--- config.mk ---
export PLATFORM = asap7
export DESIGN_NAME = csi_ppi_packet_decoder
export DESIGN_NICKNAME = d
export VERILOG_FILES = /design/src/rtl/csi_pkg.sv /design/src/rtl/csi_ecc_calc.sv /design/src/rtl/csi_ppi_packet_decoder.sv
export SDC_FILE = /design/constraint.sdc
export NUM_CORES = 1
export LEC_CHECK = 0
export ABC_AREA = 1
export BUFFER_PORTS_ARGS = -buffer_cell BUFx2_ASAP7_75t_R
export CAP_MARGIN = 10
export CORE_ASPECT_RATIO = 1.4
export CORE_MARGIN = 1.5
export CORE_UTILIZATION = 41
export CORNER = TC
export CTS_CLUSTER_DIAMETER = 15
export DETAILED_ROUTE_END_ITERATION = 12
export PLACE_DENSITY_LB_ADDON = 0.05
export SLEW_MARGIN = 5
export SYNTH_ARGS = -nofsm -noshare
export SYNTH_HDL_FRONTEND = slang
export SYNTH_SLANG_ARGS = --single-unit
--- constraint.sdc ---
# times in ps, capacitances in fF
create_clock -name clk_i -period 379 [get_ports clk_i]
set_input_delay 18.95 -clock clk_i [delete_from_list [all_inputs] [get_ports clk_i]]
set_output_delay 18.95 -clock clk_i [all_outputs]
set_load 3 [all_outputs]
--- src/rtl/csi_pkg.sv ---
// Shared CSI-2 definitions: data types, packet header layout and decoder state encoding.
package csi_pkg;

  localparam int unsigned BEAT_BYTES = 4;
  localparam int unsigned WC_W       = 16;

  localparam logic [5:0] DT_FSC      = 6'h00;
  localparam logic [5:0] DT_FEC      = 6'h01;
  localparam logic [5:0] DT_LSC      = 6'h02;
  localparam logic [5:0] DT_LEC      = 6'h03;
  localparam logic [5:0] DT_RAW8     = 6'h2A;
  localparam logic [5:0] DT_RAW10    = 6'h2B;
  localparam logic [5:0] DT_LONG_MIN = 6'h10;

  typedef struct packed {
    logic [7:0]      data_id;
    logic [WC_W-1:0] word_count;
    logic [7:0]      ecc;
  } csi_header_t;

  typedef enum logic [1:0] {
    ST_IDLE,
    ST_PAYLOAD,
    ST_DRAIN
  } dec_state_t;

  // Byte-enable mask for a final beat holding 1..4 remaining bytes.
  function automatic logic [BEAT_BYTES-1:0] tail_byte_en(input logic [2:0] n);
    case (n)
      3'd1:    tail_byte_en = 4'h1;
      3'd2:    tail_byte_en = 4'h3;
      3'd3:    tail_byte_en = 4'h7;
      default: tail_byte_en = 4'hF;
    endcase
  endfunction

endpackage

--- src/rtl/csi_ecc_calc.sv ---
// CSI-2 packet header Hamming code: 24 data bits {WC[15:8], WC[7:0], DataID} to 6 parity bits.
module csi_ecc_calc (
  input  logic [23:0] d,
  output logic [5:0]  ecc
);

  always_comb begin
    ecc[0] = ^{d[0], d[1], d[2], d[4], d[5], d[7], d[10], d[11], d[13], d[16],
               d[20], d[21], d[22], d[23]};
    ecc[1] = ^{d[0], d[1], d[3], d[4], d[6], d[8], d[10], d[12], d[14], d[17],
               d[20], d[21], d[22], d[23]};
    ecc[2] = ^{d[0], d[2], d[3], d[5], d[6], d[9], d[11], d[12], d[15], d[18],
               d[20], d[21], d[22]};
    ecc[3] = ^{d[1], d[2], d[3], d[7], d[8], d[9], d[13], d[14], d[15], d[19],
               d[20], d[21], d[23]};
    ecc[4] = ^{d[4], d[5], d[6], d[7], d[8], d[9], d[16], d[17], d[18], d[19],
               d[20], d[22], d[23]};
    ecc[5] = ^{d[10], d[11], d[12], d[13], d[14], d[15], d[16], d[17], d[18], d[19],
               d[21], d[22], d[23]};
  end

endmodule

--- src/rtl/csi_ppi_packet_decoder.sv ---
// CSI-2 RX packet decoder on a 4-lane gear-8 PPI byte stream: header ECC check,
// short-packet events, and long-packet payload as 32-bit beats.
module csi_ppi_packet_decoder
  import csi_pkg::*;
#(
  parameter int unsigned MIPI_LANES = 4,
  parameter int unsigned MIPI_GEAR  = 8
) (
  input  logic                                  clk_i,
  input  logic                                  reset_i,
  input  logic [MIPI_LANES-1:0]                 rx_valid_hs_i,
  input  logic [MIPI_LANES-1:0][MIPI_GEAR-1:0]  rx_data_hs_i,
  output logic                                  header_valid_o,
  output logic                                  short_pkt_o,
  output logic [7:0]                            data_id_o,
  output logic [15:0]                           word_count_o,
  output logic                                  payload_valid_o,
  output logic [31:0]                           payload_data_o,
  output logic [3:0]                            payload_byte_en_o,
  output logic                                  payload_last_o,
  output logic                                  frame_active_o,
  output logic                                  err_ecc_o,
  output logic                                  err_lane_align_o,
  output logic                                  err_truncated_o
);

  dec_state_t  state_q, state_d;
  logic [15:0] remaining_q, remaining_d;

  logic        header_valid_q, header_valid_d;
  logic        short_pkt_q, short_pkt_d;
  logic [7:0]  data_id_q, data_id_d;
  logic [15:0] word_count_q, word_count_d;
  logic        payload_valid_q, payload_valid_d;
  logic [31:0] payload_data_q, payload_data_d;
  logic [3:0]  byte_en_q, byte_en_d;
  logic        last_q, last_d;
  logic        frame_active_q, frame_active_d;
  logic        err_ecc_q, err_ecc_d;
  logic        err_align_q, err_align_d;
  logic        err_trunc_q, err_trunc_d;

  logic        all_valid, any_valid;
  csi_header_t hdr;
  logic [5:0]  ecc_calc;
  logic        ecc_ok;
  logic [31:0] beat_data;
  logic        unused_ecc_hi;

  assign all_valid = &rx_valid_hs_i;
  assign any_valid = |rx_valid_hs_i;

  // Lane 3 carries the first wire byte of each cycle.
  assign hdr = '{data_id:    rx_data_hs_i[3],
                 word_count: {rx_data_hs_i[1], rx_data_hs_i[2]},
                 ecc:        rx_data_hs_i[0]};
  assign beat_data = {rx_data_hs_i[0], rx_data_hs_i[1], rx_data_hs_i[2], rx_data_hs_i[3]};

  csi_ecc_calc u_ecc (
    .d   ({hdr.word_count, hdr.data_id}),
    .ecc (ecc_calc)
  );

  assign ecc_ok        = (ecc_calc == hdr.ecc[5:0]);
  assign unused_ecc_hi = ^hdr.ecc[7:6];

  // Next-state and next-output decode.
  always_comb begin
    state_d         = state_q;
    remaining_d     = remaining_q;
    header_valid_d  = 1'b0;
    short_pkt_d     = 1'b0;
    data_id_d       = data_id_q;
    word_count_d    = word_count_q;
    payload_valid_d = 1'b0;
    payload_data_d  = '0;
    byte_en_d       = '0;
    last_d          = 1'b0;
    frame_active_d  = frame_active_q;
    err_ecc_d       = 1'b0;
    err_align_d     = 1'b0;
    err_trunc_d     = 1'b0;

    unique case (state_q)
      ST_IDLE: begin
        if (all_valid) begin
          state_d = ST_DRAIN;
          if (!ecc_ok) begin
            err_ecc_d = 1'b1;
          end else begin
            header_valid_d = 1'b1;
            data_id_d      = hdr.data_id;
            word_count_d   = hdr.word_count;
            if (hdr.data_id[5:0] < DT_LONG_MIN) begin
              short_pkt_d = 1'b1;
              if (hdr.data_id[5:0] == DT_FSC)      frame_active_d = 1'b1;
              else if (hdr.data_id[5:0] == DT_FEC) frame_active_d = 1'b0;
            end else if (hdr.word_count != 16'd0) begin
              remaining_d = hdr.word_count;
              state_d     = ST_PAYLOAD;
            end
          end
        end else if (any_valid) begin
          err_align_d = 1'b1;
          state_d     = ST_DRAIN;
        end
      end

      ST_PAYLOAD: begin
        if (all_valid) begin
          payload_valid_d = 1'b1;
          if (remaining_q <= 16'd4) begin
            byte_en_d   = tail_byte_en(remaining_q[2:0]);
            last_d      = 1'b1;
            remaining_d = '0;
            state_d     = ST_DRAIN;
          end else begin
            byte_en_d   = 4'hF;
            remaining_d = remaining_q - 16'd4;
          end
          for (int i = 0; i < 4; i++) begin
            payload_data_d[8*i +: 8] = byte_en_d[i] ? beat_data[8*i +: 8] : 8'h00;
          end
        end else begin
          err_trunc_d = 1'b1;
          state_d     = ST_IDLE;
        end
      end

      ST_DRAIN: begin
        if (!any_valid) state_d = ST_IDLE;
      end

      default: state_d = ST_IDLE;
    endcase
  end

  always_ff @(posedge clk_i or posedge reset_i) begin
    if (reset_i) begin
      state_q         <= ST_IDLE;
      remaining_q     <= '0;
      header_valid_q  <= 1'b0;
      short_pkt_q     <= 1'b0;
      data_id_q       <= '0;
      word_count_q    <= '0;
      payload_valid_q <= 1'b0;
      payload_data_q  <= '0;
      byte_en_q       <= '0;
      last_q          <= 1'b0;
      frame_active_q  <= 1'b0;
      err_ecc_q       <= 1'b0;
      err_align_q     <= 1'b0;
      err_trunc_q     <= 1'b0;
    end else begin
      state_q         <= state_d;
      remaining_q     <= remaining_d;
      header_valid_q  <= header_valid_d;
      short_pkt_q     <= short_pkt_d;
      data_id_q       <= data_id_d;
      word_count_q    <= word_count_d;
      payload_valid_q <= payload_valid_d;
      payload_data_q  <= payload_data_d;
      byte_en_q       <= byte_en_d;
      last_q          <= last_d;
      frame_active_q  <= frame_active_d;
      err_ecc_q       <= err_ecc_d;
      err_align_q     <= err_align_d;
      err_trunc_q     <= err_trunc_d;
    end
  end

  assign header_valid_o    = header_valid_q;
  assign short_pkt_o       = short_pkt_q;
  assign data_id_o         = data_id_q;
  assign word_count_o      = word_count_q;
  assign payload_valid_o   = payload_valid_q;
  assign payload_data_o    = payload_data_q;
  assign payload_byte_en_o = byte_en_q;
  assign payload_last_o    = last_q;
  assign frame_active_o    = frame_active_q;
  assign err_ecc_o         = err_ecc_q;
  assign err_lane_align_o  = err_align_q;
  assign err_truncated_o   = err_trunc_q;

endmodule

# ---- Word-level counts from Yosys, hierarchy flattened
# Cells that the tools add are included.
dict set report totals {
  out_inout_bits 68
  ff_bits 86
  elab_cells 99
}
dict set report op_classes {
  n_eq_ne 15
  muxes 50
  n_lt_le_gt_ge 2
  add_sub_neg 1
  n_reduce_logical 17
}
# operator n
set ops {}
lappend ops {{two-way mux 16 bit} 6}
lappend ops {{two-way mux 32 bit} 2}
lappend ops {{parity 13 bit} 4}
lappend ops {{two-way mux 8 bit} 4}
lappend ops {{one-hot mux 16 bit (2 select lines)} 1}
lappend ops {{parity 14 bit} 2}
lappend ops {{two-way mux 1 bit} 22}
lappend ops {{two-way mux 4 bit} 5}
lappend ops {{<= comparator 16 x 3 -> 1 bit, second input constant} 1}
lappend ops {{two-way mux 2 bit} 8}
lappend ops {{nonzero test 16 bit} 1}
lappend ops {{subtractor 16 x 3 -> 16 bit, second input constant} 1}
lappend ops {{inequality test 2 bit, second input constant} 6}
lappend ops {{one-hot mux 4 bit (3 select lines)} 1}
lappend ops {{AND reduction 6 bit} 2}
lappend ops {{AND reduction 8 bit} 1}
lappend ops {{equality test 3 x 2 -> 1 bit, second input constant} 2}
lappend ops {{equality test 6 x 1 -> 1 bit, second input constant} 1}
lappend ops {{equality test 6 bit} 1}
lappend ops {{zero test 6 bit} 1}
lappend ops {{less-than comparator 6 x 5 -> 1 bit, second input constant} 1}
lappend ops {{inequality test 3 bit, second input constant} 2}
lappend ops {{one-hot mux 2 bit (3 select lines)} 1}
lappend ops {{AND reduction 4 bit} 1}
lappend ops {{7 further kinds} 8}

# ---- Logic depth before layout (Yosys ltp)
# Gate-level depths: netlist of run 1.
dict set report logic_depth {
  word_depth 8
  mapped_depth 12
  ltp_nobuf 10
}

# ---- By module
# From an unflattened synthesis of run 1, not the netlist that was laid out.
dict set report unflattened {
  hier_cells 533
  hier_area_um2 76.749
}
# module cells_each area_per_inst_um2 instances seq_area_each_um2
set modules_own_cells {}
lappend modules_own_cells {csi_ppi_packet_decoder 471 66.674 1 32.222}
lappend modules_own_cells {csi_ecc_calc 62 10.075 1 0.000}

# ---- Worst setup path before layout of run 1
# No wires, ideal clock.
dict set report synth_path {
  kind {input -> register}
  startpoint {in rx_data_hs_i[22] (netlist name)}
  endpoint {reg remaining_q[2]}
  stages 11
  slack_ps 49.8
  n_path_buf 2
  t_arrival_ps 304.3
  required_ps 354.1
  path_cell_list {BUFx3 XOR2x2 XOR2x1 XOR2x2 XNOR2x2 NAND3x1 NOR2x2 OAI21x1 BUFx6f NAND2x2 OAI21x1}
}
dict set report synth_via {
  elab_chain_len 4
}
# element line_no
set synth_lines {}
lappend synth_lines {{start, declared} csi_ppi_packet_decoder.sv:12} ;# input logic [MIPI_LANES-1:0][MIPI_GEAR-1:0] rx_data_hs_i,
lappend synth_lines {{parity 14 bit, or another cell as far along} csi_ecc_calc.sv:10} ;# ecc[1] = ^{d[0], d[1], d[3], d[4], d[6], d[8], d[10], d[12], d[14], d[17],
lappend synth_lines {{equality test 6 bit} csi_ppi_packet_decoder.sv:64} ;# assign ecc_ok = (ecc_calc == hdr.ecc[5:0]);
lappend synth_lines {{inequality test 2 bit (no line)} --}
lappend synth_lines {{AND reduction 6 bit (no line) (*)} --}
lappend synth_lines {{end signal, assigned} csi_ppi_packet_decoder.sv:156} ;# remaining_q <= remaining_d;
lappend synth_lines {{end, declared} csi_ppi_packet_decoder.sv:28} ;# logic [15:0] remaining_q, remaining_d;
# Every way passes the cells marked *; elsewhere a longest branch is shown, timed or not.
# A chain may end at the register's enable or synchronous reset.

# ---- Worst setup path after layout of run 1
dict set report layout_path {
  startpoint {reg remaining_q[9]}
  endpoint {reg payload_data_q[10], in the netlist payload_data_o[10]}
}
dict set report layout_via {
  elab_chain_len 7
}
# element line_no
set layout_lines {}
lappend layout_lines {{<= comparator 16 x 3 -> 1 bit} csi_ppi_packet_decoder.sv:112} ;# if (remaining_q <= 16'd4) begin
lappend layout_lines {{two-way mux 4 bit} csi_ppi_packet_decoder.sv:112}
lappend layout_lines {{two-way mux 4 bit} csi_ppi_packet_decoder.sv:110} ;# if (all_valid) begin
lappend layout_lines {{two-way mux 4 bit} csi_ppi_packet_decoder.sv:84} ;# unique case (state_q)
lappend layout_lines {{two-way mux 8 bit} csi_ppi_packet_decoder.sv:122} ;# payload_data_d[8*i +: 8] = byte_en_d[i] ? beat_data[8*i +: 8] : 8'h00;
lappend layout_lines {{two-way mux 32 bit} csi_ppi_packet_decoder.sv:110}
lappend layout_lines {{two-way mux 32 bit} csi_ppi_packet_decoder.sv:84}
lappend layout_lines {{named net payload_data_d[10]} csi_ppi_packet_decoder.sv:35} ;# logic [31:0] payload_data_q, payload_data_d;
lappend layout_lines {{end signal, assigned} csi_ppi_packet_decoder.sv:162} ;# payload_data_q <= payload_data_d;
lappend layout_lines {{end, declared} csi_ppi_packet_decoder.sv:35}
# The timed path passes the listed nets, and every way through them passes these cells. The select of a mux whose other input is x is not followed.

==> results of run 1 <==
power by group through the flow:
stage	registers, mW	clock network, mW	logic (mW)
after floorplan	0.249	0	0.327
after global placement	0.255	0	0.365
after detailed placement	0.255	0	0.367
after CTS	0.249	0.152	0.377
after global routing	0.252	0.160	0.393
final	0.249	0.150	0.375
logic make-up after synthesis:
logic type | synth area share [%]
buffers and inverters | 10.59
and+or+nand+nor | 14.57
other | 0.05768
DFF | 42.49
AOI/OAI and AO/OA | 14.88
xor gates and xnor gates | 17.40
placed cells by master, fill, tap and decap left out, types with 7 or more instances in the layout:
cell type,instances
AND2x2_ASAP7_75t_R,24
AND3x1_ASAP7_75t_R,17
AND4x1_ASAP7_75t_R,7
AOI22x1_ASAP7_75t_R,7
BUFx2_ASAP7_75t_R,163
BUFx3_ASAP7_75t_R,7
BUFx4_ASAP7_75t_R,9
DFFASRHQNx1_ASAP7_75t_R,85
INVx1_ASAP7_75t_R,116
NAND2x1_ASAP7_75t_R,18
NAND2x2_ASAP7_75t_R,8
NOR2x1_ASAP7_75t_R,23
OAI21x1_ASAP7_75t_R,70
TIEHIx1_ASAP7_75t_R,85
XNOR2x2_ASAP7_75t_R,10
XOR2x1_ASAP7_75t_R,24
XOR2x2_ASAP7_75t_R,45
through the flow:
step           area [sq um]  utilization, %  worst slack (ps)  cells  power, mW
4_1_cts               94.36           51.74             39.92    876     0.7786
2_1_floorplan         79.50               -             49.82    600     0.5758
3_3_place_gp          89.36           49.00             27.99    812     0.6199
5_1_grt               94.95           52.06             26.12    884     0.8051
3_5_place_dp          89.36           49.00             22.96    812     0.6227
6_report              94.95           52.06             40.87    884     0.7737
state kept, by name, indices dropped and copies added, names as in the netlist:
| name | count |
|---|---|
| payload_byte_en_o | 3 |
| payload_last_o | 1 |
| payload_data_o | 32 |
| payload_valid_o | 1 |
| err_lane_align_o | 1 |
| remaining_q | 16 |
| short_pkt_o | 1 |
| state_q | 2 |
| word_count_o | 16 |
| data_id_o | 8 |
| header_valid_o | 1 |
| frame_active_o | 1 |
| err_ecc_o | 1 |
| err_truncated_o | 1 |
cell type report:
cell class / instances / area [sq um]
fill: 1067 / 87.42
multi-input combinational: 287 / 35.53
sequential: 85 / 32.22
timing repair buffer: 174 / 13.28
inverter: 119 / 5.249
tie: 85 / 3.718
tap: 118 / 3.441
clock buffer: 11 / 1.064
clock inverter: 5 / 0.4374
worst min-delay path, delay by kind of cell:
| family | cells | cell delay [ps] |
|---|---|---|
| buffers and inverters | 3 | 55 |
| AO/OA/AOI/OAI | 1 | 11 |
worst max-delay path by stage:
stage	endpoint	slack, ps	depth (start not counted)
floorplan	remaining_q[2]$_DFFE_PP0P_	50	11
global placement	word_count_o[6]$_DFFE_PP0P_	28	11
detailed placement	word_count_o[6]$_DFFE_PP0P_	23	11
CTS	payload_data_o[13]$_DFF_PP0_	40	9
global route	payload_data_o[10]$_DFF_PP0_	26	9
finish	payload_data_o[10]$_DFF_PP0_	41	9
metal layers:
layer  track usage [%]  part of all wire, %  vias to the layer above
M7                   0                    0                        -
M6                   0                    0                        0
M5               2.329                  4.0                        0
M4               1.936                  4.8                       70
M3               16.78                   55                      206
M2               14.97                   36                     2859
M1                   -                    -                     1933
repair_timing:
action,CTS,global route
hold buffers,48,8
gates resized for setup,0,0
endpoints found under the hold margin,104,10
==> impl_metrics.xml, run 1 <==
<?xml version="1.0" encoding="UTF-8"?>
<metrics>
  <group name="outcome">
    <metric name="run_status" unit="">completed</metric>
  </group>
  <group name="synth">
    <metric name="synth-async-reset-ratio" unit="%">100.0</metric>
    <metric name="synth.area.top_cells" unit="">DFFASRHQNx1_ASAP7_75t_R, OAI21x1_ASAP7_75t_R, XOR2x2_ASAP7_75t_R</metric>
    <metric name="synth.distinct_cells" unit="">31</metric>
    <metric name="synth.top_cells.by_count" unit="">INVx1_ASAP7_75t_R, DFFASRHQNx1_ASAP7_75t_R, OAI21x1_ASAP7_75t_R</metric>
    <metric name="synthesis.area" unit="sq um">75.83</metric>
    <metric name="syn_area_per_cell" unit="sq um">0.1470</metric>
    <metric name="top_cell_type_by_total_area_after_synthesis" unit="">DFFASRHQNx1_ASAP7_75t_R</metric>
    <metric name="synthMostInstantiatedCell" unit="">INVx1_ASAP7_75t_R</metric>
    <metric name="synth_top_area_share" unit="%">42.49</metric>
    <metric name="ys_ff_latch" unit="">85</metric>
    <metric name="netlist_instances" unit="">516</metric>
    <metric name="ys.warnings.count" unit="">1</metric>
    <metric name="synth_seq_area_share" unit="%">42.49</metric>
    <metric name="postSynth.topFlopCell" unit="">DFFASRHQNx1_ASAP7_75t_R</metric>
  </group>
  <group name="worst_setup_path">
    <metric name="ff2ff_path_depth" unit="">9</metric>
    <metric name="cp-end-kind" unit="">register</metric>
    <metric name="r2r_start" unit="">remaining_q[9]$_DFFE_PP0P_</metric>
    <metric name="cp_data_arrival_time" unit="ps">386</metric>
    <metric name="required_worst_endpoint" unit="ps">427</metric>
    <metric name="crit_path_top_delay_cell" unit="">DFFASRHQNx1_ASAP7_75t_R</metric>
    <metric name="r2r-end" unit="">payload_data_o[10]$_DFF_PP0_</metric>
    <metric name="timing.critical_path.from" unit="">remaining_q[9]$_DFFE_PP0P_</metric>
    <metric name="critPathMaxFanout" unit="">10</metric>
    <metric name="critPathTopFamily" unit="">simple AND/OR/NAND/NOR gates</metric>
    <metric name="critical_path_buf_inv_count" unit="">2</metric>
    <metric name="worst_setup_path_start_kind" unit="">register</metric>
    <metric name="path_cells" unit="">AND4x1 -&gt; AND2x2 -&gt; NAND2x1 -&gt; NOR2x1 -&gt; INVx1 -&gt; OA21x2 -&gt; INVx1 -&gt; NAND2x1 -&gt; AND2x2</metric>
    <metric name="delay_of_the_slowest_cell_on_the_worst_path" unit="ps">81</metric>
    <metric name="minimum_setup_slack_among_reg_to_reg_paths" unit="ps">41</metric>
    <metric name="type_of_the_setup_path_with_the_least_slack" unit="">reg -&gt; reg</metric>
  </group>
  <group name="power_and_ir_drop">
    <metric name="seq_power_share" unit="%">32.2</metric>
    <metric name="p_leak" unit="nW">68.81</metric>
    <metric name="cellPowerDensity" unit="nW/um^2">8149</metric>
    <metric name="power.clock.fraction" unit="%">19.3</metric>
    <metric name="p_comb_share" unit="%">48.5</metric>
    <metric name="power.net_switching" unit="uW">326.2</metric>
    <metric name="internal-power" unit="uW">447.5</metric>
    <metric name="switching_share" unit="%">42.15</metric>
    <metric name="ir_worst_vdd" unit="V">0.001917</metric>
  </group>
  <group name="clock_network">
    <metric name="clock_path_buffers" unit="">2</metric>
    <metric name="htree_num_levels" unit="">3</metric>
    <metric name="cts_sinks" unit="">85</metric>
    <metric name="clockRootBuffer" unit="">BUFx4_ASAP7_75t_R</metric>
    <metric name="cts_tree" unit="">built</metric>
    <metric name="cts_post_setup_buffers_inserted" unit="">0</metric>
    <metric name="num_cts_buffers" unit="">9</metric>
    <metric name="clock_insertion_delay_at_the_later_pin_of_the_skew_report" unit="ps">66</metric>
    <metric name="clk_transition_reported_paths" unit="ps">26</metric>
  </group>
  <group name="placed_design">
    <metric name="input_output_buffers" unit="">105</metric>
    <metric name="finalWeightedCongestion" unit="">0.5197</metric>
    <metric name="place.detailed.hpwl" unit="mm">1.310</metric>
  </group>
  <group name="timing">
    <metric name="timing.final.max_slew_violations" unit="">0</metric>
    <metric name="worst_hold_slack" unit="ps">2.795</metric>
    <metric name="max_freq" unit="GHz">2.957</metric>
    <metric name="setup_tns" unit="ps">0</metric>
    <metric name="timing_hold_violations_final" unit="">0</metric>
    <metric name="rsz_0062_raised_after_global_routing" unit="">no</metric>
    <metric name="max_slew.worst_pin.slew" unit="ps">190.3</metric>
    <metric name="count_of_final_setup_violators" unit="">0</metric>
    <metric name="post-route-period-util" unit="%">89.22</metric>
    <metric name="timing.max_slew.rel_slack" unit="%">40.52</metric>
    <metric name="period_needed" unit="ps">338.1</metric>
    <metric name="clock_skew" unit="ps">5.041</metric>
  </group>
  <group name="hold_path">
    <metric name="worst_hold_startpoint" unit="">rx_data_hs_i[25]</metric>
    <metric name="min-delay-path-class" unit="">in -&gt; reg</metric>
    <metric name="hold-path-endpoint" unit="">data_id_o[1]$_DFFE_PP0P_</metric>
    <metric name="hold_path_depth" unit="">4</metric>
  </group>
  <group name="layout">
    <metric name="antenna_cells_inserted" unit="">0</metric>
    <metric name="area.growth.synth_to_final" unit="%">25.21</metric>
    <metric name="design.final.nets" unit="">799</metric>
    <metric name="post_route_cells_drive_above_1_share" unit="%">37.60</metric>
  </group>
  <group name="detailed_routing">
    <metric name="route.m4.wl" unit="microns">80</metric>
    <metric name="routed_wire_length_per_instance" unit="microns">1.879</metric>
    <metric name="dr_total_vias" unit="">5068</metric>
    <metric name="finalWirelength" unit="mm">1.661</metric>
    <metric name="ant_nets" unit="">0</metric>
    <metric name="route.detailed.drc" unit="">0</metric>
    <metric name="m3RoutedLength" unit="microns">918</metric>
    <metric name="detail_route.iter0.violations" unit="">62</metric>
    <metric name="post_drt_via_cell_ratio" unit="">5.733</metric>
    <metric name="wl_m2" unit="microns">595</metric>
    <metric name="drt_pass_1_iters" unit="">4</metric>
  </group>
  <group name="floorplanning">
    <metric name="row_count" unit="">59</metric>
    <metric name="core_area" unit="sq um">182.4</metric>
    <metric name="initial_core_util" unit="%">41.58</metric>
    <metric name="floorplan.io_pins" unit="">106</metric>
    <metric name="die_height" unit="microns">19.09</metric>
    <metric name="die_area" unit="sq um">276.7</metric>
    <metric name="die-width" unit="microns">14.49</metric>
  </group>
  <group name="global_routing">
    <metric name="grt_first_pass_wirelength" unit="mm">2.579</metric>
    <metric name="grt_start_max_net_pins" unit="">48</metric>
    <metric name="grt-ovfl-total" unit="">0</metric>
    <metric name="global_route.usage.total" unit="%">7.453</metric>
    <metric name="first_global_vias" unit="">4856</metric>
  </group>
  <group name="flow_run">
    <metric name="max_cap_violations" unit="">0</metric>
  </group>
</metrics>
(Power assumes the default switching activity.)
==> run 2, diff against run 1 <==
Settings changed: GPL_TIMING_DRIVEN set to 0, RECOVER_POWER set to 100.
==> run 2 against run 1 <==
Compared with the run above:
- combinational power hardly changed
- cell count is 1.6% higher
- sequential share of layout area is 0.36 points lower
- highest routed layer unchanged
- sequential power hardly changed
- fmax is 5.8% lower
- power is 2.2% higher
- setup slack worse by 21 ps
- core utilization is 0.55 points higher
- flip-flop and latch count stayed put
- clock skew is 0.26 ps lower
- register-to-register slack worse by 21 ps
==> impl_metrics.xml, run 2 (synthesis results as in run 1) <==
<?xml version="1.0" encoding="UTF-8"?>
<metrics>
  <group name="outcome">
    <metric name="run_status" unit="">completed</metric>
  </group>
  <group name="timing">
    <metric name="timing.final.max_slew_violations" unit="">0</metric>
    <metric name="rsz_0062_raised_after_global_routing" unit="">no</metric>
    <metric name="period_needed" unit="ps">359.0</metric>
    <metric name="count_of_final_setup_violators" unit="">0</metric>
    <metric name="setup_tns" unit="ps">0</metric>
    <metric name="clock_skew" unit="ps">4.782</metric>
    <metric name="max_freq" unit="GHz">2.786</metric>
    <metric name="worst_hold_slack" unit="ps">2.920</metric>
    <metric name="post-route-period-util" unit="%">94.71</metric>
    <metric name="timing_hold_violations_final" unit="">0</metric>
    <metric name="timing.max_slew.rel_slack" unit="%">39.93</metric>
    <metric name="max_slew.worst_pin.slew" unit="ps">192.2</metric>
  </group>
  <group name="hold_path">
    <metric name="worst_hold_startpoint" unit="">rx_data_hs_i[30]</metric>
    <metric name="min-delay-path-class" unit="">in -&gt; reg</metric>
    <metric name="hold_path_depth" unit="">4</metric>
    <metric name="hold-path-endpoint" unit="">data_id_o[6]$_DFFE_PP0P_</metric>
  </group>
  <group name="global_routing">
    <metric name="grt-ovfl-total" unit="">0</metric>
    <metric name="grt_first_pass_wirelength" unit="mm">2.639</metric>
    <metric name="global_route.usage.total" unit="%">7.682</metric>
    <metric name="first_global_vias" unit="">4936</metric>
    <metric name="grt_start_max_net_pins" unit="">43</metric>
  </group>
  <group name="layout">
    <metric name="final_cell_mix" unit="">BUFx2_ASAP7_75t_R, INVx1_ASAP7_75t_R, DFFASRHQNx1_ASAP7_75t_R, TIEHIx1_ASAP7_75t_R, OAI21x1_ASAP7_75t_R</metric>
    <metric name="n_fill_cell" unit="">1085</metric>
    <metric name="post_route_cells_drive_above_1_share" unit="%">37.69</metric>
    <metric name="flip_flop_count_of_the_largest_register_after_layout" unit="">32</metric>
    <metric name="finish.instance_area" unit="sq um">95.95</metric>
    <metric name="layout.cells.non_filler" unit="">898</metric>
    <metric name="design.final.nets" unit="">813</metric>
    <metric name="area.growth.synth_to_final" unit="%">26.53</metric>
    <metric name="antenna_cells_inserted" unit="">0</metric>
    <metric name="most_common_cell_after_layout_fill_and_taps_aside" unit="">BUFx2_ASAP7_75t_R</metric>
  </group>
  <group name="placed_design">
    <metric name="dpl.cell_count" unit="">817</metric>
    <metric name="input_output_buffers" unit="">97</metric>
    <metric name="placement.cell_area" unit="sq um">90.80</metric>
    <metric name="place.detailed.hpwl" unit="mm">1.311</metric>
    <metric name="finalWeightedCongestion" unit="">0.5180</metric>
  </group>
  <group name="power_and_ir_drop">
    <metric name="seq_power_share" unit="%">31.2</metric>
    <metric name="internal-power" unit="uW">464.6</metric>
    <metric name="power.net_switching" unit="uW">325.8</metric>
    <metric name="p_comb_share" unit="%">47.3</metric>
    <metric name="power.clock.fraction" unit="%">21.6</metric>
    <metric name="cellPowerDensity" unit="nW/um^2">8238</metric>
    <metric name="switching_share" unit="%">41.21</metric>
    <metric name="ir_worst_vdd" unit="V">0.002404</metric>
    <metric name="p_leak" unit="nW">70.07</metric>
  </group>
  <group name="floorplanning">
    <metric name="die_height" unit="microns">19.09</metric>
    <metric name="initial_core_util" unit="%">41.58</metric>
    <metric name="row_count" unit="">59</metric>
    <metric name="die_area" unit="sq um">276.7</metric>
    <metric name="core_area" unit="sq um">182.4</metric>
    <metric name="floorplan.io_pins" unit="">106</metric>
    <metric name="die-width" unit="microns">14.49</metric>
  </group>
  <group name="clock_network">
    <metric name="cts_tree" unit="">built</metric>
    <metric name="clk_transition_reported_paths" unit="ps">29</metric>
    <metric name="clock_insertion_delay_at_the_later_pin_of_the_skew_report" unit="ps">66</metric>
    <metric name="clockRootBuffer" unit="">BUFx4_ASAP7_75t_R</metric>
    <metric name="clock_path_buffers" unit="">2</metric>
    <metric name="cts.repair.resized" unit="">0</metric>
    <metric name="htree_num_levels" unit="">3</metric>
    <metric name="cts_sinks" unit="">85</metric>
    <metric name="num_cts_buffers" unit="">9</metric>
  </group>
  <group name="detailed_routing">
    <metric name="route.detailed.drc" unit="">0</metric>
    <metric name="drt_pass_1_iters" unit="">2</metric>
    <metric name="detail_route.iter0.violations" unit="">84</metric>
    <metric name="dr_total_vias" unit="">5065</metric>
    <metric name="routed_wire_length_per_instance" unit="microns">1.902</metric>
    <metric name="ant_nets" unit="">0</metric>
    <metric name="finalWirelength" unit="mm">1.708</metric>
    <metric name="post_drt_via_cell_ratio" unit="">5.640</metric>
  </group>
  <group name="worst_setup_path">
    <metric name="cp_data_arrival_time" unit="ps">419</metric>
    <metric name="r2r_start" unit="">remaining_q[4]$_DFFE_PP0P_</metric>
    <metric name="r2r-end" unit="">payload_data_o[17]$_DFF_PP0_</metric>
    <metric name="critPathMaxFanout" unit="">10</metric>
    <metric name="worst_setup_path_start_kind" unit="">register</metric>
    <metric name="type_of_the_setup_path_with_the_least_slack" unit="">reg -&gt; reg</metric>
    <metric name="cp-end-kind" unit="">register</metric>
    <metric name="required_worst_endpoint" unit="ps">439</metric>
    <metric name="ff2ff_path_depth" unit="">11</metric>
    <metric name="minimum_setup_slack_among_reg_to_reg_paths" unit="ps">20</metric>
  </group>
  <group name="flow_run">
    <metric name="max_cap_violations" unit="">0</metric>
  </group>
</metrics>
## run 2: cell types whose count changed in the layout (fill, tap and decap cells not counted), moves of 2 or more
cell                 change
INVx6_ASAP7_75t_R        +2
NOR2x1_ASAP7_75t_R       +2
BUFx2_ASAP7_75t_R       +13
NAND2x2_ASAP7_75t_R      -3
INVx2_ASAP7_75t_R        -2
INVx1_ASAP7_75t_R        +2
BUFx6f_ASAP7_75t_R       +3
NOR2x2_ASAP7_75t_R       -2
NAND2x1_ASAP7_75t_R      +3
BUFx3_ASAP7_75t_R        -4
## run 2: power groups by stage
stage	logic [mW]	clock network, mW	registers (mW)
global route	0.392	0.182	0.249
CTS	0.387	0.174	0.247
floorplan	0.327	0	0.249
finish	0.374	0.170	0.246
global placement	0.369	0	0.253
detailed placement	0.375	0	0.253
## run 2: stage by stage
step | utilization [%] | total power [mW] | setup WS, ps
detailed placement | 49.79 | 0.6278 | -4.073
global placement | 49.36 | 0.6223 | -2.179
CTS | 53.34 | 0.8085 | 18.61
floorplan | - | 0.5758 | 49.82
finish | 52.61 | 0.7904 | 20.05
global route | 52.61 | 0.8237 | 2.793
## run 2: how the worst max path moves through the flow
stage,slack [ps],start,to
after floorplan,50,rx_data_hs_i[22],remaining_q[2]$_DFFE_PP0P_
after global placement,-2,rx_data_hs_i[12],remaining_q[4]$_DFFE_PP0P_
after detailed placement,-4,rx_data_hs_i[14],remaining_q[4]$_DFFE_PP0P_
after CTS,19,remaining_q[4]$_DFFE_PP0P_,payload_data_o[17]$_DFF_PP0_
after global routing,3,state_q[1]$_DFFE_PP0P_,remaining_q[9]$_DFFE_PP0P_
final,20,remaining_q[4]$_DFFE_PP0P_,payload_data_o[17]$_DFF_PP0_
## run 2: layout make-up
class / instances / area, sq um / share of cell area [%]
clock inverters: 5 / 0.5103 / 0.5318
clock buffers: 11 / 1.298 / 1.352
plain buffers: 24 / 2.566 / 2.674
flip-flops and latches: 85 / 32.22 / 33.58
repair buffers: 164 / 11.96 / 12.46
tie cells: 85 / 3.718 / 3.875
multi-input cells: 287 / 35.02 / 36.50
inverters: 119 / 5.220 / 5.440
well taps: 118 / 3.441 / 3.586
## run 2: repair_timing
item,in CTS,in global routing
setup buffers,0,0
endpoints found under the hold margin,97,1
hold buffers,64,1
## run 2: worst max-delay path: stages (launching register included)
cell and delay (ps):
DFFASRHQNx1_ASAP7_75t_R 72, AND4x1_ASAP7_75t_R 43, AND4x1_ASAP7_75t_R 36, OAI21x1_ASAP7_75t_R 14, NOR2x1_ASAP7_75t_R 19, INVx1_ASAP7_75t_R 19, OA21x2_ASAP7_75t_R 26, BUFx2_ASAP7_75t_R 29
INVx1_ASAP7_75t_R 18, OA21x2_ASAP7_75t_R 26, BUFx3_ASAP7_75t_R 30, NOR2x1_ASAP7_75t_R 16
## run 2: per-layer routing
metal  track usage (%)  wire length (microns)
M7                   0                      0
M3               18.16                    977
M6                   0                      0
M4               1.723                     69
M2               14.66                    598
M5               2.358                     63
==> run 3, diff against run 2 <==
Settings changed: SETUP_SLACK_MARGIN set to 50.0.
Clock period 379 ps to 376 ps, I/O delays scaled along.
==> run 3 against run 2 <==
Compared with the run above:
- non-clock buffer count grew 14
- register-to-register slack gained 19 ps
- critical path depth shrank 2
- global-route usage is essentially flat
- count of clock-buffer cells in the layout grew 2
- flip-flop and latch count is the same
- wire length grew 0.59%
- clock skew shrank 0.26 ps
- die area is the same
- first-iteration DRC count shrank 30%
- worst hold slack gained 1.4 ps
- critical endpoint is now remaining_q[9]$_DFFE_PP0P_
- largest cell class unchanged
- largest power group unchanged
- highest routed layer unchanged
==> impl_metrics.xml, run 3 (synthesis results as in run 1) <==
<?xml version="1.0" encoding="UTF-8"?>
<metrics>
  <group name="outcome">
    <metric name="run_status" unit="">completed</metric>
  </group>
  <group name="floorplanning">
    <metric name="core_area" unit="sq um">182.4</metric>
    <metric name="die_area" unit="sq um">276.7</metric>
    <metric name="floorplan.io_pins" unit="">106</metric>
    <metric name="row_count" unit="">59</metric>
    <metric name="initial_core_util" unit="%">41.58</metric>
    <metric name="die_height" unit="microns">19.09</metric>
    <metric name="die-width" unit="microns">14.49</metric>
  </group>
  <group name="layout">
    <metric name="finish.utilization" unit="%">53.59</metric>
    <metric name="most_common_cell_after_layout_fill_and_taps_aside" unit="">BUFx2_ASAP7_75t_R</metric>
    <metric name="finish.instance_area" unit="sq um">97.73</metric>
    <metric name="area.growth.synth_to_final" unit="%">28.88</metric>
    <metric name="design.final.nets" unit="">827</metric>
    <metric name="flip_flop_count_of_the_largest_register_after_layout" unit="">32</metric>
    <metric name="post_route_cells_drive_above_1_share" unit="%">39.34</metric>
    <metric name="final_cell_mix" unit="">BUFx2_ASAP7_75t_R, INVx1_ASAP7_75t_R, DFFASRHQNx1_ASAP7_75t_R, TIEHIx1_ASAP7_75t_R, OAI21x1_ASAP7_75t_R</metric>
    <metric name="antenna_cells_inserted" unit="">0</metric>
    <metric name="n_fill_cell" unit="">1042</metric>
  </group>
  <group name="clock_network">
    <metric name="cts_tree" unit="">built</metric>
    <metric name="cts_sinks" unit="">85</metric>
    <metric name="clk_transition_reported_paths" unit="ps">29</metric>
    <metric name="num_cts_buffers" unit="">9</metric>
    <metric name="clockRootBuffer" unit="">BUFx4_ASAP7_75t_R</metric>
    <metric name="htree_num_levels" unit="">3</metric>
    <metric name="clock_path_buffers" unit="">2</metric>
    <metric name="clock_insertion_delay_at_the_later_pin_of_the_skew_report" unit="ps">66</metric>
  </group>
  <group name="power_and_ir_drop">
    <metric name="p_leak" unit="nW">73.44</metric>
    <metric name="power.net_switching" unit="uW">326.4</metric>
    <metric name="post-layout-total-power" unit="uW">815.7</metric>
    <metric name="power.clock.fraction" unit="%">20.9</metric>
    <metric name="switching_share" unit="%">40.01</metric>
    <metric name="ir_worst_vdd" unit="V">0.002227</metric>
    <metric name="cellPowerDensity" unit="nW/um^2">8347</metric>
    <metric name="internal-power" unit="uW">489.3</metric>
    <metric name="seq_power_share" unit="%">30.0</metric>
    <metric name="p_comb_share" unit="%">49.1</metric>
  </group>
  <group name="worst_setup_path">
    <metric name="cp_data_arrival_time" unit="ps">397</metric>
    <metric name="worst_setup_path_start_kind" unit="">register</metric>
    <metric name="timing.critical_path.from" unit="">state_q[1]$_DFFE_PP0P_</metric>
    <metric name="r2r_start" unit="">state_q[1]$_DFFE_PP0P_</metric>
    <metric name="required_worst_endpoint" unit="ps">436</metric>
    <metric name="cp-end-kind" unit="">register</metric>
    <metric name="type_of_the_setup_path_with_the_least_slack" unit="">reg -&gt; reg</metric>
    <metric name="critPathMaxFanout" unit="">10</metric>
  </group>
  <group name="detailed_routing">
    <metric name="finalWirelength" unit="mm">1.718</metric>
    <metric name="ant_nets" unit="">0</metric>
    <metric name="drt_pass_1_iters" unit="">4</metric>
    <metric name="dr_total_vias" unit="">5185</metric>
    <metric name="detail_route.iter0.violations" unit="">59</metric>
    <metric name="post_drt_via_cell_ratio" unit="">5.692</metric>
    <metric name="routed_wire_length_per_instance" unit="microns">1.886</metric>
    <metric name="route.detailed.drc" unit="">0</metric>
  </group>
  <group name="flow_run">
    <metric name="max_cap_violations" unit="">0</metric>
  </group>
  <group name="timing">
    <metric name="setup_ws" unit="ps">39.28</metric>
    <metric name="period_needed" unit="ps">336.7</metric>
    <metric name="timing.max_slew.rel_slack" unit="%">36.48</metric>
    <metric name="max_slew.worst_pin.slew" unit="ps">203.3</metric>
    <metric name="max_freq" unit="GHz">2.970</metric>
    <metric name="count_of_final_setup_violators" unit="">0</metric>
    <metric name="clock_skew" unit="ps">4.518</metric>
    <metric name="timing_hold_violations_final" unit="">0</metric>
    <metric name="worst_hold_slack" unit="ps">4.333</metric>
    <metric name="rsz_0062_raised_after_global_routing" unit="">yes</metric>
    <metric name="timing.final.max_slew_violations" unit="">0</metric>
    <metric name="post-route-period-util" unit="%">89.55</metric>
  </group>
  <group name="global_routing">
    <metric name="grt_start_max_net_pins" unit="">44</metric>
    <metric name="global_route.usage.total" unit="%">7.689</metric>
    <metric name="grt_first_pass_wirelength" unit="mm">2.620</metric>
    <metric name="first_global_vias" unit="">4936</metric>
    <metric name="grt-ovfl-total" unit="">0</metric>
  </group>
  <group name="placed_design">
    <metric name="place_ws" unit="ps">-4.120</metric>
    <metric name="input_output_buffers" unit="">97</metric>
    <metric name="placement.cell_area" unit="sq um">91.10</metric>
    <metric name="finalWeightedCongestion" unit="">0.5012</metric>
    <metric name="place.detailed.hpwl" unit="mm">1.283</metric>
  </group>
  <group name="hold_path">
    <metric name="worst_hold_startpoint" unit="">rx_data_hs_i[0]</metric>
    <metric name="min-delay-path-class" unit="">in -&gt; reg</metric>
  </group>
</metrics>
==> run 3: cell count changes in the layout (fill, tap and decap cells not counted), moves of 2 or more <==
cell and delta:
BUFx3_ASAP7_75t_R +11, INVx6_ASAP7_75t_R -2, NOR2x1_ASAP7_75t_R -3, NOR2x2_ASAP7_75t_R +3
==> run 3: final timing paths <==
| path | to | slack (ps) | cells after the start |
|---|---|---|---|
| worst max-delay path | remaining_q[9]$_DFFE_PP0P_ | 39 | 9 |
| worst min-delay path | payload_data_o[24]$_DFF_PP0_ | 4 | 4 |
| worst max register to register | remaining_q[9]$_DFFE_PP0P_ | 39 | 9 |
| worst min register to register | remaining_q[15]$_DFFE_PP0P_ | 61 | 1 |
| max in group asynchronous | remaining_q[7]$_DFFE_PP0P_ | 178 | 7 |
| min in group asynchronous | word_count_o[13]$_DFFE_PP0P_ | 33 | 6 |
==> run 3: metrics by stage <==
step / TNS (ps) / cells
after global placement: -3.651 / 815
after detailed placement: -11.45 / 817
final: 0 / 911
after CTS: 0 / 897
after global routing: 0 / 911
after floorplan: 0 / 600
==> run 3: power by group through the flow <==
stage	clock (mW)	sequential [mW]	combinational, mW
detailed placement	0	0.255	0.381
global route	0.181	0.247	0.420
finish	0.170	0.245	0.401
floorplan	0	0.251	0.332
CTS	0.173	0.246	0.406
global placement	0	0.255	0.375
==> run 3: layout make-up <==
class | count | area, sq um | share of cell area (%)
Multi-Input combinational cell | 287 | 35.25 | 36.07
Clock inverter | 2 | 0.1750 | 0.1790
Clock buffer | 13 | 1.575 | 1.611
Sequential cell | 85 | 32.22 | 32.97
Buffer | 24 | 2.931 | 2.999
Timing Repair Buffer | 178 | 13.17 | 13.47
Inverter | 119 | 5.249 | 5.371
Tie cell | 85 | 3.718 | 3.804
Tap cell | 118 | 3.441 | 3.521
==> run 3: repair_timing <==
action / 4_1_cts / 5_1_grt
pin swaps: 1 / 4
hold buffers: 61 / 3
endpoints found under the setup margin: 18 / 15
resized for setup: 6 / 6
gates cloned: 0 / 1
hold endpoints to repair: 102 / 4
setup buffers: 4 / 10
==> run 3: per-layer routing <==
layer | vias to the layer above | wire length (microns) | track usage (%)
M7 | - | 0 | 0
M6 | 0 | 0 | 0
M5 | 0 | 71 | 2.505
M4 | 79 | 98 | 1.951
M3 | 230 | 978 | 18.00
M2 | 2890 | 569 | 14.56
M1 | 1986 | - | -
==> run 3: worst max-delay path, cell delays in order (launching register included) <==
cell                     delay, ps
DFFASRHQNx1_ASAP7_75t_R         78
INVx1_ASAP7_75t_R               27
NOR2x1_ASAP7_75t_R              16
BUFx2_ASAP7_75t_R               36
INVx1_ASAP7_75t_R               39
NOR2x1_ASAP7_75t_R              39
BUFx6f_ASAP7_75t_R              34
AO22x1_ASAP7_75t_R              36
NAND2x2_ASAP7_75t_R             13
OAI21x1_ASAP7_75t_R             11
